$ cat config.mk
export PLATFORM = ihp-sg13g2
export DESIGN_NAME = multi_acc_calculator_flat
export DESIGN_NICKNAME = d
export VERILOG_FILES = /design/src/rtl/multi_acc_calculator_if.sv /design/src/rtl/multi_acc_calculator.sv /design/src/flat_wrapper.sv
export SDC_FILE = /design/constraint.sdc
export NUM_CORES = 1
export LEC_CHECK = 0
export BUFFER_PORTS_ARGS = -buffer_cell sg13g2_buf_2
export CORE_UTILIZATION = 30
export DETAILED_ROUTE_END_ITERATION = 16
export PLACE_DENSITY_LB_ADDON = 0.2
export SYNTH_ARGS = -nofsm -noshare
export SYNTH_HDL_FRONTEND = slang
export SYNTH_SLANG_ARGS = --single-unit
export TNS_END_PERCENT = 30
$ cat constraint.sdc
create_clock -name CLK -period 3.7 [get_ports CLK]
set_clock_uncertainty 0.05 [all_clocks]
set_input_delay 0.185 -clock CLK [delete_from_list [all_inputs] [get_ports CLK]]
set_output_delay 0.185 -clock CLK [all_outputs]
set_load 0.01 [all_outputs]
$ cat src/rtl/multi_acc_calculator_if.sv
// Command/result bundle between the calculator front-end (master) and multi_acc_calculator (slave).
interface multi_acc_calculator_if #(
  parameter int DATA_WIDTH    = 10,
  parameter int RESULT_WIDTH  = 18,
  parameter int ACC_SEL_WIDTH = 2
);
  logic                     CLEAR;
  logic                     COMPUTE;
  logic [2:0]               OPERATION;
  logic [ACC_SEL_WIDTH-1:0] ACC_SEL;
  logic [DATA_WIDTH-1:0]    CALC_DATA;
  logic                     BUSY;
  logic                     DONE;
  logic                     RESULT_READY;
  logic [ACC_SEL_WIDTH-1:0] RESULT_SEL;
  logic [RESULT_WIDTH-1:0]  RESULT_DATA;
  logic                     CARRY;
  logic                     OVERFLOW;
  logic                     ZERO;

  modport master (
    output CLEAR, COMPUTE, OPERATION, ACC_SEL, CALC_DATA,
    input  BUSY, DONE, RESULT_READY, RESULT_SEL, RESULT_DATA, CARRY, OVERFLOW, ZERO
  );

  modport slave (
    input  CLEAR, COMPUTE, OPERATION, ACC_SEL, CALC_DATA,
    output BUSY, DONE, RESULT_READY, RESULT_SEL, RESULT_DATA, CARRY, OVERFLOW, ZERO
  );
endinterface

$ cat src/rtl/multi_acc_calculator.sv
// NUM_ACC accumulators sharing one ripple adder, sequenced by an IDLE/SETUP/EXEC/CLR/FIN FSM.
// Define CALC_SATURATE_EN to clamp out-of-range ADD/SUB results instead of wrapping.
module multi_acc_calculator #(
  parameter int DATA_WIDTH    = 10,
  parameter int RESULT_WIDTH  = 18,
  parameter int NUM_ACC       = 4,
  parameter int ACC_SEL_WIDTH = 2,
  parameter int SIGN_EXTEND   = 0
) (
  input  logic                   CLK,
  input  logic                   RESET,
  multi_acc_calculator_if.slave  bus
);

  localparam int MSB = RESULT_WIDTH - 1;

  localparam logic [2:0] OP_ADD  = 3'b000;
  localparam logic [2:0] OP_SUB  = 3'b001;
  localparam logic [2:0] OP_AND  = 3'b010;
  localparam logic [2:0] OP_OR   = 3'b011;
  localparam logic [2:0] OP_XOR  = 3'b100;
  localparam logic [2:0] OP_LOAD = 3'b101;

  typedef enum logic [2:0] {S_IDLE, S_SETUP, S_EXEC, S_CLR, S_FIN} state_t;

  state_t                   r_state;
  logic [RESULT_WIDTH-1:0]  r_acc [NUM_ACC];
  logic [ACC_SEL_WIDTH-1:0] r_sel;
  logic [2:0]               r_op;
  logic [RESULT_WIDTH-1:0]  r_ext;
  logic [RESULT_WIDTH-1:0]  r_b;
  logic                     r_cin;
  logic                     r_busy, r_done, r_ready, r_carry, r_ovf, r_zero;

  logic [RESULT_WIDTH-1:0]  w_ext, w_a, w_sum, w_wr_val;
  logic                     w_cout, w_raw_ovf, w_wr_carry, w_wr_ovf;

  generate
    if (RESULT_WIDTH > DATA_WIDTH) begin : g_widen
      assign w_ext = {{(RESULT_WIDTH-DATA_WIDTH){(SIGN_EXTEND != 0) && bus.CALC_DATA[DATA_WIDTH-1]}},
                      bus.CALC_DATA};
    end else begin : g_same
      assign w_ext = bus.CALC_DATA;
    end
  endgenerate

  assign w_a = r_acc[r_sel];

  // NOTE: blocking assignments are correct here: the carry must ripple bit by bit within one evaluation.
  always_comb begin : ripple_adder
    logic c;
    c     = r_cin;
    w_sum = '0;
    for (int i = 0; i < RESULT_WIDTH; i++) begin
      w_sum[i] = w_a[i] ^ r_b[i] ^ c;
      c        = (w_a[i] & r_b[i]) | (c & (w_a[i] ^ r_b[i]));
    end
    w_cout = c;
  end

  // NOTE: every output gets a default first so no path leaves it unassigned and infers a latch.
  always_comb begin
    w_raw_ovf  = (w_a[MSB] == r_b[MSB]) && (w_sum[MSB] != w_a[MSB]);
    w_wr_val   = w_a;
    w_wr_carry = 1'b0;
    w_wr_ovf   = 1'b0;
    case (r_op)
      OP_ADD:  begin w_wr_val = w_sum; w_wr_carry = w_cout;  w_wr_ovf = w_raw_ovf; end
      OP_SUB:  begin w_wr_val = w_sum; w_wr_carry = ~w_cout; w_wr_ovf = w_raw_ovf; end
      OP_AND:  w_wr_val = w_a & r_ext;
      OP_OR:   w_wr_val = w_a | r_ext;
      OP_XOR:  w_wr_val = w_a ^ r_ext;
      OP_LOAD: w_wr_val = r_ext;
      default: ;
    endcase
`ifdef CALC_SATURATE_EN
    // Flags keep the raw event; only the stored value is clamped.
    if (r_op == OP_ADD || r_op == OP_SUB) begin
      if (SIGN_EXTEND != 0) begin
        if (w_raw_ovf)
          w_wr_val = w_a[MSB] ? {1'b1, {MSB{1'b0}}} : {1'b0, {MSB{1'b1}}};
      end else if (w_wr_carry) begin
        w_wr_val = (r_op == OP_ADD) ? '1 : '0;
      end
    end
`endif
  end

  always_ff @(posedge CLK) begin
    if (RESET) begin
      r_state <= S_IDLE;
      // NOTE: the accumulators are architecturally visible after reset, so this array is reset explicitly.
      for (int i = 0; i < NUM_ACC; i++) r_acc[i] <= '0;
      r_sel   <= '0;
      r_op    <= OP_ADD;
      r_ext   <= '0;
      r_b     <= '0;
      r_cin   <= 1'b0;
      r_busy  <= 1'b0;
      r_done  <= 1'b0;
      r_ready <= 1'b0;
      r_carry <= 1'b0;
      r_ovf   <= 1'b0;
      r_zero  <= 1'b1;
    end else begin
      case (r_state)
        S_IDLE: begin
          r_done <= 1'b0;
          if (bus.CLEAR) begin
            r_sel   <= bus.ACC_SEL;
            r_ready <= 1'b0;
            r_busy  <= 1'b1;
            r_state <= S_CLR;
          end else if (bus.COMPUTE) begin
            r_sel   <= bus.ACC_SEL;
            r_op    <= bus.OPERATION;
            r_ext   <= w_ext;
            r_ready <= 1'b0;
            r_busy  <= 1'b1;
            r_state <= S_SETUP;
          end
        end
        S_SETUP: begin
          r_b     <= (r_op == OP_SUB) ? ~r_ext : r_ext;
          r_cin   <= (r_op == OP_SUB);
          r_state <= S_EXEC;
        end
        S_EXEC: begin
          r_acc[r_sel] <= w_wr_val;
          r_carry      <= w_wr_carry;
          r_ovf        <= w_wr_ovf;
          r_zero       <= (w_wr_val == '0);
          r_state      <= S_FIN;
        end
        S_CLR: begin
          r_acc[r_sel] <= '0;
          r_carry      <= 1'b0;
          r_ovf        <= 1'b0;
          r_zero       <= 1'b1;
          r_state      <= S_FIN;
        end
        S_FIN: begin
          r_done  <= 1'b1;
          r_ready <= 1'b1;
          r_busy  <= 1'b0;
          r_state <= S_IDLE;
        end
        default: r_state <= S_IDLE;
      endcase
    end
  end

  assign bus.BUSY         = r_busy;
  assign bus.DONE         = r_done;
  assign bus.RESULT_READY = r_ready;
  assign bus.RESULT_SEL   = r_sel;
  assign bus.RESULT_DATA  = w_a;
  assign bus.CARRY        = r_carry;
  assign bus.OVERFLOW     = r_ovf;
  assign bus.ZERO         = r_zero;

endmodule

$ cat src/flat_wrapper.sv
// flat-port wrapper written by rule: the top's interface ports become plain ports
module multi_acc_calculator_flat 
#(
  parameter int DATA_WIDTH    = 10,
  parameter int RESULT_WIDTH  = 18,
  parameter int NUM_ACC       = 4,
  parameter int ACC_SEL_WIDTH = 2,
  parameter int SIGN_EXTEND   = 0
)
  (CLK, RESET, bus_CLEAR, bus_COMPUTE, bus_OPERATION, bus_ACC_SEL, bus_CALC_DATA, bus_BUSY, bus_DONE, bus_RESULT_READY, bus_RESULT_SEL, bus_RESULT_DATA, bus_CARRY, bus_OVERFLOW, bus_ZERO);
  multi_acc_calculator_if #(.DATA_WIDTH(DATA_WIDTH), .RESULT_WIDTH(RESULT_WIDTH), .ACC_SEL_WIDTH(ACC_SEL_WIDTH)) bus_i ();
  input  logic CLK;
  input  logic RESET;
  input wire logic [$bits(bus_i.CLEAR)-1:0] bus_CLEAR;
  input wire logic [$bits(bus_i.COMPUTE)-1:0] bus_COMPUTE;
  input wire logic [$bits(bus_i.OPERATION)-1:0] bus_OPERATION;
  input wire logic [$bits(bus_i.ACC_SEL)-1:0] bus_ACC_SEL;
  input wire logic [$bits(bus_i.CALC_DATA)-1:0] bus_CALC_DATA;
  output wire logic [$bits(bus_i.BUSY)-1:0] bus_BUSY;
  output wire logic [$bits(bus_i.DONE)-1:0] bus_DONE;
  output wire logic [$bits(bus_i.RESULT_READY)-1:0] bus_RESULT_READY;
  output wire logic [$bits(bus_i.RESULT_SEL)-1:0] bus_RESULT_SEL;
  output wire logic [$bits(bus_i.RESULT_DATA)-1:0] bus_RESULT_DATA;
  output wire logic [$bits(bus_i.CARRY)-1:0] bus_CARRY;
  output wire logic [$bits(bus_i.OVERFLOW)-1:0] bus_OVERFLOW;
  output wire logic [$bits(bus_i.ZERO)-1:0] bus_ZERO;
  assign bus_i.CLEAR = bus_CLEAR;
  assign bus_i.COMPUTE = bus_COMPUTE;
  assign bus_i.OPERATION = bus_OPERATION;
  assign bus_i.ACC_SEL = bus_ACC_SEL;
  assign bus_i.CALC_DATA = bus_CALC_DATA;
  assign bus_BUSY = bus_i.BUSY;
  assign bus_DONE = bus_i.DONE;
  assign bus_RESULT_READY = bus_i.RESULT_READY;
  assign bus_RESULT_SEL = bus_i.RESULT_SEL;
  assign bus_RESULT_DATA = bus_i.RESULT_DATA;
  assign bus_CARRY = bus_i.CARRY;
  assign bus_OVERFLOW = bus_i.OVERFLOW;
  assign bus_ZERO = bus_i.ZERO;
  multi_acc_calculator #(.DATA_WIDTH(DATA_WIDTH), .RESULT_WIDTH(RESULT_WIDTH), .NUM_ACC(NUM_ACC), .ACC_SEL_WIDTH(ACC_SEL_WIDTH), .SIGN_EXTEND(SIGN_EXTEND)) u_core (.CLK(CLK), .RESET(RESET), .bus(bus_i));
endmodule
# After elaboration in Yosys (flattened, before gate mapping)
# Memory sizes are Yosys's and may differ from the RTL's. A register that Yosys moved wholly into a read port is not among the register bits.
# Cells that the tools add are included.
[totals]
reg_bits = 43
latchBits = 0
mem_bits_rw = 72
romBits = 0
input_bits = 19
output_inout_bits = 26
word_cells = 168
memories = 1
[op_classes]
addsub = 0
multipliers = 0
div = 0
order_cmp = 0
eq_ne = 12
n_shift = 0
n_mux = 33
bitwise = 97
reduce_logical = 13
[mem_list]
columns = ["memory", "words", "width", "read_ports", "rd_ports_with_merged_regs", "write_ports", "line", "source"]
rows = [
  ["u_core.r_acc", 4, 18, 1, 1, 4, "multi_acc_calculator.sv:27", "logic [RESULT_WIDTH-1:0] r_acc [NUM_ACC];"],
]
[op_table]
columns = ["cell", "count"]
rows = [
  ["18-bit case mux with 5 select lines", 1],
  ["18-bit 2-to-1 mux", 3],
  ["1-bit AND", 36],
  ["1-bit bitwise XOR", 36],
  ["1-bit OR", 19],
  ["18-bit by 10-bit AND with 18-bit output", 1],
  ["18-bit logical NOT", 1],
  ["10-bit NOT with 18-bit output", 1],
  ["18-bit by 10-bit OR with 18-bit output", 1],
  ["18-bit OR reduction", 1],
  ["18-bit by 10-bit bitwise XOR with 18-bit output", 1],
  ["1-bit 2-to-1 mux", 14],
  ["1-bit case mux with 2 select lines", 7],
  ["3-bit by 2-bit == test with 1-bit output, second input constant", 4],
  ["2-bit 2-to-1 mux", 5],
  ["3-bit == test, second input constant", 3],
  ["3-bit case mux with 3 select lines", 1],
  ["3-bit by 1-bit == test with 1-bit output, second input constant", 2],
  ["3-bit logical NOT", 2],
  ["3-bit 2-to-1 mux", 2],
  ["2-bit nonzero test", 3],
  ["2-bit AND reduction", 2],
  ["2-bit OR reduction", 2],
  ["3-bit inequality test, second input constant", 1],
  ["other kinds (5)", 6],
]

# Longest topological paths before layout
# Gate-level depths: netlist (run 1).
[logic_depth]
depth_word = 40
mapped_depth = 16
mapped_depth_nobuf = 12

# Worst setup path before layout (run 1)
# OpenSTA, ideal clock, no wires.
[synth_path]
path_kind = "register to register"
from = "register with a tool-made name"
to = "register u_core.r_zero (netlist: u_core.bus.ZERO)"
setup_time_ps = 124
arrival_ps = 2086
required_ps = 3526
setup_slack_ps = 1440
path_stages_with_launch = 17
n_path_buf = 4
synth_period_minus_slack_ps = 2260
cell_sequence = "dfrbpq_1 -> buf_16 -> buf_16 -> mux4_1 -> buf_4 -> nor3_1 -> o21ai_1 -> and2_1 -> and2_1 -> a221oi_1 -> buf_4 -> mux2_1 -> or3_1 -> a221oi_1 -> and4_1 -> nand4_1 -> a21oi_1"
[synth_rtl]
columns = ["element", "line", "source"]
rows = [
  ["end signal: assignment", "multi_acc_calculator.sv:132", "r_zero <= (w_wr_val == '0);"],
  ["end: declaration", "multi_acc_calculator.sv:33", "logic r_busy, r_done, r_ready, r_carry, r_ovf, r_zero;"],
]

==> out/qor.csv, run 1 <==
metric;value;unit
outcome;finished, violations left;
violations;max-fanout violations;
synth_cell_type_count;35;
synth_cells;761;
taps;0;
yosysSeqAreaShare;0.4372;
clock_latency;0.30;ns
syn-mean-instance-area;16.05;um2
critPathKind;flop to flop;
crit_chain;buf_1 > mux4_1 > buf_1 > a22oi_1 > o21ai_1 > and2_1 > o21ai_1 > o21ai_1 > nor4_2 > nand2_1 > a221oi_1 > nand2b_2 > o21ai_1;
synth_commonest_cells;o21ai_1, nand2_1, dfrbpq_1;
vias;5638;
cts_buffers;17;
min_period;2.943;ns
cts.sinks;109;
synth_area_leaders;dfrbpq_1, o21ai_1, nand2_1;
critPathTopFamily;compound AO/OA/AOI/OAI gates;
htree_num_levels;4;
yosysWarnings;1;
finalSetupViolations;0;
grt_pass1_vias;5869;
final_hold_viol_count;0;
worst_pin_slew;0.5031;ns
path_buf_inv;2;
cp-start-kind;flop;
wl_per_cell;27.52;um
finalPower;2.890;mW
cts-resized-gates;0;
crit_fanout;8;
placedCellCount;904;
fin_cells;937;
nets;955;
finalWorstSetupSlack;0.7567;ns
whs;0.03230;ns
place_area;0.01315;mm2
netlist_area;0.01221;mm2
critPathSlowestCell;dfrbpq_1;
place_ws;0.7748;ns
finalCritPeriodShare;0.7955;
cap_viol_max_count;0;
ioPinCount;45;
path_common_cell;o21ai_1;
fill_cells;2632;
antenna_found_initial;0;
fin_util;0.3505;
grt_pass1_wl;40180;um
grt_overflow;0;
crit_path_end_kind;flop;
area_growth;15.64;%
row_count;53;
finalInstanceArea;0.01412;mm2
postRouteAntennaNets;0;
start_util;0.3031;
slew_headroom;0.7994;
min_from;bus_CLEAR;
gp_congestion;0.4606;
synth_top_area_share;0.4372;
hpwl;20500;um
coreArea;0.04029;mm2
min_path_type;input pin to flop;
dieArea;0.05606;mm2
setup_tns;0;ns
drc;0;
clkTransAtPathRegs;0.03;ns
max_freq;339.8;MHz
max_stage_delay;0.36;ns
grt_max_degree;17;
routed_via_density;6.017;
ys_ff_latch;109;
rsz0062_at_grt;false;
powerDensity;204.7;mW/mm2
drt_iter0_markers;247;
root_buffer;buf_8;
leakagePower;1691;nW
die_w;236.8;um
yosysMostFrequentCell;o21ai_1;
synth_area_leader_cell;dfrbpq_1;
drtPass1Iterations;6;
cts_tree;done;
synth_flop_cell;dfrbpq_1;
worstPathRequired;3.83;ns
report.final.slew_viol_count;0;
drive_gt1_frac;0.07257;
drv_fanout;1;
die_y;236.8;um
wl;25790;um
gr-usage-all-layers;0.06298;
port_buffers;44;
antenna_cells;0;
cts_buffer_depth;2;
arrival;3.07;ns
vdd_ir_drop_max;2.708;mV
cells in the final DEF (no fill, tap or decap), drive strengths merged:
cell type | netlist | final
nand2b | 21 | 21
mux2 | 26 | 26
nor2b | 28 | 28
or2 | 8 | 8
buf | 73 | 125
a21o | 4 | 4
or4 | 4 | 4
a221oi | 9 | 9
tiehi | 1 | 109
xor2 | 14 | 14
nand4 | 5 | 5
and2 | 17 | 17
and3 | 5 | 5
nand3 | 12 | 12
inv | 8 | 11
nor2 | 43 | 43
nand3b | 29 | 29
dfrbpq | 109 | 109
dlygate4sd3 | 0 | 13
mux4 | 17 | 17
nor4 | 7 | 7
a22oi | 13 | 13
or3 | 3 | 3
and4 | 4 | 4
nand2 | 111 | 111
o21ai | 134 | 134
a21oi | 32 | 32
xnor2 | 13 | 13
nor3 | 11 | 11
sequential cells by signal, indices dropped and copies added (netlist names), named ones only:
register / flops
u_core.bus.BUSY: 1
u_core.r_ext: 10
u_core.r_op: 3
u_core.bus.RESULT_READY: 1
u_core.bus.RESULT_SEL: 2
u_core.bus.ZERO: 1
u_core.bus.CARRY: 1
u_core.bus.OVERFLOW: 1
u_core.r_state: 3
u_core.r_acc: 72
u_core.bus.DONE: 1
u_core.r_b: 11
report_power, final:
group,internal [mW],total (mW),switching (mW)
clock network,0.650,0.992,0.341
logic,0.115,0.238,0.123
registers,1.63,1.66,0.0282
total,2.40,2.89,0.492
worst min-delay path, cell delays in order:
cell    delay [ns]
buf_2         0.07
nor2_1        0.06
nor4_1        0.04
timing repair:
action	4_1_cts	5_1_grt
hold buffers	13	0
hold endpoints to repair	13	0
setup buffers	0	0
cells by family after synthesis:
family                    count (synthesis)  share of synthesized area
xor gates and xnor gates                 27                    0.03209
AOI/OAI and AO/OA                       192                     0.1497
buffers and inverters                    81                    0.06210
other                                     1                  0.0005943
DFF                                     109                     0.4372
muxes                                    43                    0.09167
and+or+nand+nor                         308                     0.2266
layer usage:
| metal | routed length [um] | up-vias | track usage |
|---|---|---|---|
| Metal5 | 0 | - | 0 |
| Metal4 | 554 | 0 | 0 |
| Metal3 | 12320 | 58 | 0.1103 |
| Metal2 | 12910 | 2581 | 0.1445 |
| Metal1 | - | 2999 | - |
final cells by class:
type                            instances  area (um2)  area share
Clock buffer                           17       749.3     0.05306
Tie cell                              109       791.1     0.05601
Timing Repair Buffer                  121        1076     0.07618
Inverter                                8       43.55    0.003083
Clock inverter                          3       16.33    0.001156
Sequential cell                       109        5340      0.3781
Multi-Input combinational cell        570        6107      0.4324
worst paths after layout:
path / endpoint / slack (ns) / depth (start not counted)
worst max-delay path: u_core.r_acc[2][15]$_SDFFCE_PN0P_ / 0.76 / 13
worst min-delay path: u_core.r_state[1]$_SDFFE_PP0P_ / 0.03 / 3
worst max register to register: u_core.r_acc[2][15]$_SDFFCE_PN0P_ / 0.76 / 13
worst min register to register: u_core.bus.OVERFLOW$_SDFFE_PP0P_ / 0.23 / 2
Power figures use the tool's default switching activity.
==> run 2, diff against run 1 <==
--- a/config.mk
+++ b/config.mk
@@ -5,6 +5,7 @@
 export SDC_FILE = /design/constraint.sdc
 export NUM_CORES = 1
 export LEC_CHECK = 0
+export ABC_AREA = 1
 export BUFFER_PORTS_ARGS = -buffer_cell sg13g2_buf_2
 export CORE_UTILIZATION = 30
 export DETAILED_ROUTE_END_ITERATION = 16
==> constraint.sdc (replaced) <==
create_clock -name CLK -period 3 [get_ports CLK]
set_clock_uncertainty 0.05 [all_clocks]
set_input_delay 0.15 -clock CLK [delete_from_list [all_inputs] [get_ports CLK]]
set_output_delay 0.15 -clock CLK [all_outputs]
set_load 0.01 [all_outputs]
==> run 2 against run 1 <==
  * The flow still finishes with violations (max-fanout violations)
  * Register-to-register slack worse by 0.62 ns
  * Synthesized cell count increased by 5.8%
  * Critical path depth rose by 28
  * Sequential power rose by 24%
  * Via count fell by 2.6%
  * Routed wire length is 9.9% lower
  * Global-route usage shrank 0.24 points
  * Clock power increased by 24%
  * Maximum frequency grew 2.8%
  * Utilization increased by 2.1 points
==> out/qor.csv, run 2 <==
metric;value;unit
outcome;finished, violations left;
violations;max-fanout violations;
top_register;u_core.r_acc;
drtPass1Iterations;4;
yosysSeqAreaShare;0.4735;
nets;1034;
worstPathRequired;3.14;ns
grt_max_degree;17;
largestRegisters;u_core.r_acc x72, u_core.r_b x11, u_core.r_ext x10;
clkTransAtPathRegs;0.03;ns
synth_area_leaders;dfrbpq_1, o21ai_1, nand2_1;
synth_commonest_cells;nand2_1, o21ai_1, dfrbpq_1;
fin_cells;1016;
path_common_cell;nand2_2;
powerDensity;280.3;mW/mm2
port_buffers;44;
cap_viol_max_count;0;
cp-start-kind;flop;
postRouteAntennaNets;0;
vdd_ir_drop_max;10.03;mV
drive_gt1_frac;0.1142;
synth_flop_cell;dfrbpq_1;
slew_headroom;0.8121;
drv_fanout;1;
vias;5492;
report.final.slew_viol_count;0;
crit_path_end_kind;flop;
critPathSlowestCell;dfrbpq_2;
leakagePower;1490;nW
final_common_cell;o21ai_1;
layout_common_cells;o21ai_1, nand2_1, tiehi, dfrbpq_1, inv_1;
drc;0;
ys_ff_latch;109;
cts.sinks;109;
htree_num_levels;4;
grt_overflow;0;
yosysMostFrequentCell;nand2_1;
finalCritPeriodShare;0.9544;
finalPower;3.808;mW
die_w;228.9;um
taps;0;
max_freq;349.3;MHz
syn-mean-instance-area;14.01;um2
antenna_found_initial;0;
route.metal4.wl;202;um
finalSetupViolations;0;
cts_tree;done;
wl_metal2;11400;um
arrival;3.00;ns
synth_cell_type_count;27;
synth_area_leader_cell;dfrbpq_1;
cts_buffers;17;
worstHoldPathCells;3;
wl_per_cell;22.86;um
routed_via_density;5.406;
synth_top_area_share;0.4735;
cts_buffer_depth;2;
cp_num_cells;41;
place_ws;0.01196;ns
wl;23230;um
drt_iter0_markers;204;
placedCellCount;970;
min_period;2.863;ns
die_y;228.9;um
row_count;50;
max_stage_delay;0.19;ns
rr_worst_depth;41;
root_buffer;buf_8;
worst_pin_slew;0.4711;ns
finalWorstSetupSlack;0.1369;ns
gr-usage-all-layers;0.06059;
ioPinCount;45;
fin_util;0.3716;
min_path_type;input pin to flop;
grt_pass1_vias;5714;
dieArea;0.05238;mm2
critPathTopFamily;simple AND/OR/NAND/NOR gates;
rsz0062_at_grt;true;
gp_congestion;0.4865;
yosysWarnings;1;
start_util;0.3084;
synth_cells;805;
critPathKind;flop to flop;
antenna_cells;0;
wl_metal3;11620;um
area_growth;20.48;%
netlist_area;0.01128;mm2
coreArea;0.03656;mm2
largest_register_ffs;72;
path_buf_inv;1;
final_hold_viol_count;0;
grt_pass1_wl;36110;um
hpwl;18140;um
clock_latency;0.30;ns
crit_fanout;8;
[run 2: logic make-up after synthesis]
family	Yosys count	synth area share
and+or+nand+nor	286	0.2040
AOI/OAI and AO/OA	251	0.2037
buffers and inverters	131	0.08335
DFF	109	0.4735
xor gates and xnor gates	27	0.03476
other	1	0.0006436
[run 2: through the flow]
step                hold WS [ns]  setup TNS [ns]  instance area (um2)
floorplan                 0.1644               0                12060
global placement          0.2288               0                12450
detailed placement        0.2314               0                12450
CTS                     0.001337               0                13440
global route             0.01384         -0.6997                13590
finish                   0.01627               0                13590
[run 2: worst paths after layout]
| check | from | endpoint | slack (ns) |
|---|---|---|---|
| max | flop | u_core.bus.ZERO$_SDFFE_PP1P_ | 0.14 |
| min | bus_CALC_DATA[3] | u_core.r_ext[3]$_SDFFE_PP0P_ | 0.02 |
| max reg2reg | flop | u_core.bus.ZERO$_SDFFE_PP1P_ | 0.14 |
| min reg2reg | u_core.r_acc[0][5]$_SDFFCE_PN0P_ | u_core.r_acc[0][5]$_SDFFCE_PN0P_ | 0.24 |
[run 2: worst register-to-register path: cells and delay by family, from the launching register on]
family                    cells  stage delay, ns
buffers and inverters         1            0.09
xor gates and xnor gates      1            0.12
AOI/OAI and AO/OA             2            0.26
DFF                           1            0.19
and+or+nand+nor              37            2.02
[run 2: layer usage]
layer   vias to the layer above  share of wire  global-route usage
Metal1                     3018              -                   -
Metal2                     2434           0.49              0.1295
Metal3                       40           0.50              0.1134
Metal4                        0         0.0087           0.0001668
Metal5                        -              0                   0
[run 2: area by class of cell]
type | count | area, um2
clock inverter | 3 | 16.33
clock buffer | 17 | 749.3
inverter | 89 | 511.7
multi-input combinational | 564 | 5030
sequential | 109 | 5342
timing repair buffer | 125 | 1147
tie | 109 | 791.1
fill | 2400 | 22970
[run 2: repair_timing]
action / in CTS / in global routing
pin swaps: 0 / 14
hold endpoints to repair: 13 / 0
resized for setup: 2 / 14
hold buffers: 13 / 0
endpoints found under the setup margin: 1 / 19
setup buffers: 0 / 13
[run 2: power by group]
| group | total (mW) | switching (mW) | internal [mW] |
|---|---|---|---|
| registers | 2.06 | 0.0294 | 2.03 |
| logic | 0.513 | 0.332 | 0.181 |
| clock network | 1.23 | 0.428 | 0.802 |
==> run 3, diff against run 2 <==
--- a/config.mk
+++ b/config.mk
@@ -7,6 +7,9 @@
 export LEC_CHECK = 0
 export ABC_AREA = 1
 export BUFFER_PORTS_ARGS = -buffer_cell sg13g2_buf_2
+export CELL_PAD_IN_SITES_DETAIL_PLACEMENT = 1
+export CELL_PAD_IN_SITES_GLOBAL_PLACEMENT = 1
+export CORE_MARGIN = 20
 export CORE_UTILIZATION = 30
 export DETAILED_ROUTE_END_ITERATION = 16
 export PLACE_DENSITY_LB_ADDON = 0.2
==> run 3 against run 2 <==
  * The flow still finishes with violations (max-fanout violations)
  * Design area down 0.17%
  * Register-to-register slack worse by 0.04 ns
  * Cell count unchanged
  * Global-route usage up 0.41 points
  * Setup slack worse by 0.037 ns
  * Worst hold slack better by 0.0025 ns
  * Routed wire length up 12%
  * Sequential power about the same
  * Largest cell class unchanged
  * Highest routed layer unchanged
==> out/qor.csv, run 3 (synthesis results as in run 2) <==
metric;value;unit
largest_register_ffs;72;
crit_fanout;8;
report.final.slew_viol_count;0;
grt_max_degree;17;
dieArea;0.05470;mm2
finalCritPeriodShare;0.9667;
die_w;233.9;um
port_buffers;44;
start_util;0.3084;
min_to;u_core.r_ext[1]$_SDFFE_PP0P_;
final_common_cell;o21ai_1;
area_growth;20.27;%
coreArea;0.03656;mm2
drv_fanout;1;
postRouteAntennaNets;0;
taps;0;
wl_per_cell;25.58;um
ioPinCount;45;
clkTransAtPathRegs;0.03;ns
min_from;bus_CALC_DATA[1];
cts_buffer_depth;2;
critPathKind;flop to flop;
cp-start-kind;flop;
hpwl;20660;um
largestRegisters;u_core.r_acc x72, u_core.r_b x11, u_core.r_ext x10;
critPathSlowestCell;dfrbpq_2;
final_hold_viol_count;0;
root_buffer;buf_8;
path_common_cell;nand2_2;
wl;25990;um
drc;0;
worstReg2RegEnd;u_core.r_acc[1][17]$_SDFFCE_PN0P_;
place_area;0.01248;mm2
gr-usage-all-layers;0.06473;
cts_buffers;17;
grt_pass1_vias;5948;
worstPathRequired;3.13;ns
powerDensity;282.3;mW/mm2
finalSetupViolations;0;
outcome;finished, violations left;
cts_tree;done;
drive_gt1_frac;0.1112;
violations;max-fanout violations;
worst_pin_slew;0.5645;ns
cts.sinks;109;
grt_overflow;0;
r2r_slack;0.1;ns
arrival;3.03;ns
vias;5592;
htree_num_levels;4;
antenna_cells;0;
antenna_found_initial;0;
row_count;50;
crit_path_end_kind;flop;
leakagePower;1410;nW
slew_headroom;0.7749;
rsz0062_at_grt;true;
max_freq;344.8;MHz
layout_common_cells;o21ai_1, nand2_1, tiehi, dfrbpq_1, inv_1;
min_period;2.900;ns
max_stage_delay;0.19;ns
worstHoldPathCells;3;
min_path_type;input pin to flop;
gp_congestion;0.4922;
routed_via_density;5.504;
drt_iter0_markers;195;
vdd_ir_drop_max;11.72;mV
finalInstanceArea;0.01356;mm2
fill_cells;2681;
nets;1034;
place_ws;0.04150;ns
cap_viol_max_count;0;
drtPass1Iterations;4;
clock_latency;0.31;ns
top_register;u_core.r_acc;
die_y;233.9;um
rr_worst_depth;42;
finalWorstSetupSlack;0.09986;ns
grt_pass1_wl;39870;um
## run 3: timing repair
item	in CTS	in global routing
hold endpoints to repair	18	0
hold buffers	14	0
setup endpoints to repair	0	15
gates resized for setup	0	10
setup buffers	0	7
## run 3: layout make-up
class	instances	area, um2	area share
Sequential cell	109	5343	0.3940
Clock inverter	3	16.33	0.001204
Multi-Input combinational cell	564	5015	0.3698
Clock buffer	17	749.3	0.05525
Inverter	89	509.8	0.03759
Tie cell	109	791.1	0.05833
Timing Repair Buffer	125	1138	0.08388
## run 3: how the worst max path moves through the flow
stage / start / endpoint / slack [ns] / depth (start not counted)
2_1_floorplan: flop / u_core.r_acc[0][17]$_SDFFCE_PN0P_ / 0.39 / 42
3_3_place_gp: flop / u_core.bus.ZERO$_SDFFE_PP1P_ / 0.04 / 38
3_5_place_dp: flop / u_core.bus.ZERO$_SDFFE_PP1P_ / 0.04 / 38
4_1_cts: flop / u_core.bus.ZERO$_SDFFE_PP1P_ / 0.02 / 38
5_1_grt: flop / u_core.r_acc[1][17]$_SDFFCE_PN0P_ / -0.18 / 43
6_report: flop / u_core.r_acc[1][17]$_SDFFCE_PN0P_ / 0.1 / 42
## run 3: routing by layer
metal / part of all wire / global-route usage / wire length, um / vias up
Metal5: 0 / 0 / 0 / -
Metal4: 0.029 / 0 / 747 / 0
Metal3: 0.46 / 0.1078 / 11880 / 74
Metal2: 0.51 / 0.1561 / 13360 / 2498
Metal1: - / - / - / 3020
## run 3: where the power goes
group	internal [mW]	switching, mW
clock	0.803	0.441
combinational	0.178	0.341
sequential	2.03	0.0307
## run 3: worst max-delay path, delay by kind of cell, from the launching register on
family | cells | cell delay [ns]
buffers and inverters | 2 | 0.11
AO/OA/AOI/OAI | 3 | 0.31
flip-flops | 1 | 0.19
AND/OR/NAND/NOR | 37 | 2.11
## run 3: per-stage QoR
stage                     setup TNS, ns  hold slack [ns]  total power [mW]    util  cells
after floorplan                       0           0.1644             2.432       -    913
after global placement                0           0.2284             2.590  0.3413    975
after detailed placement              0           0.2314             2.593  0.3413    975
after CTS                             0        0.0003784             3.863  0.3685   1009
after global routing             -1.517         0.005443             3.993  0.3710   1016
final                                 0          0.01874             3.829  0.3710   1016
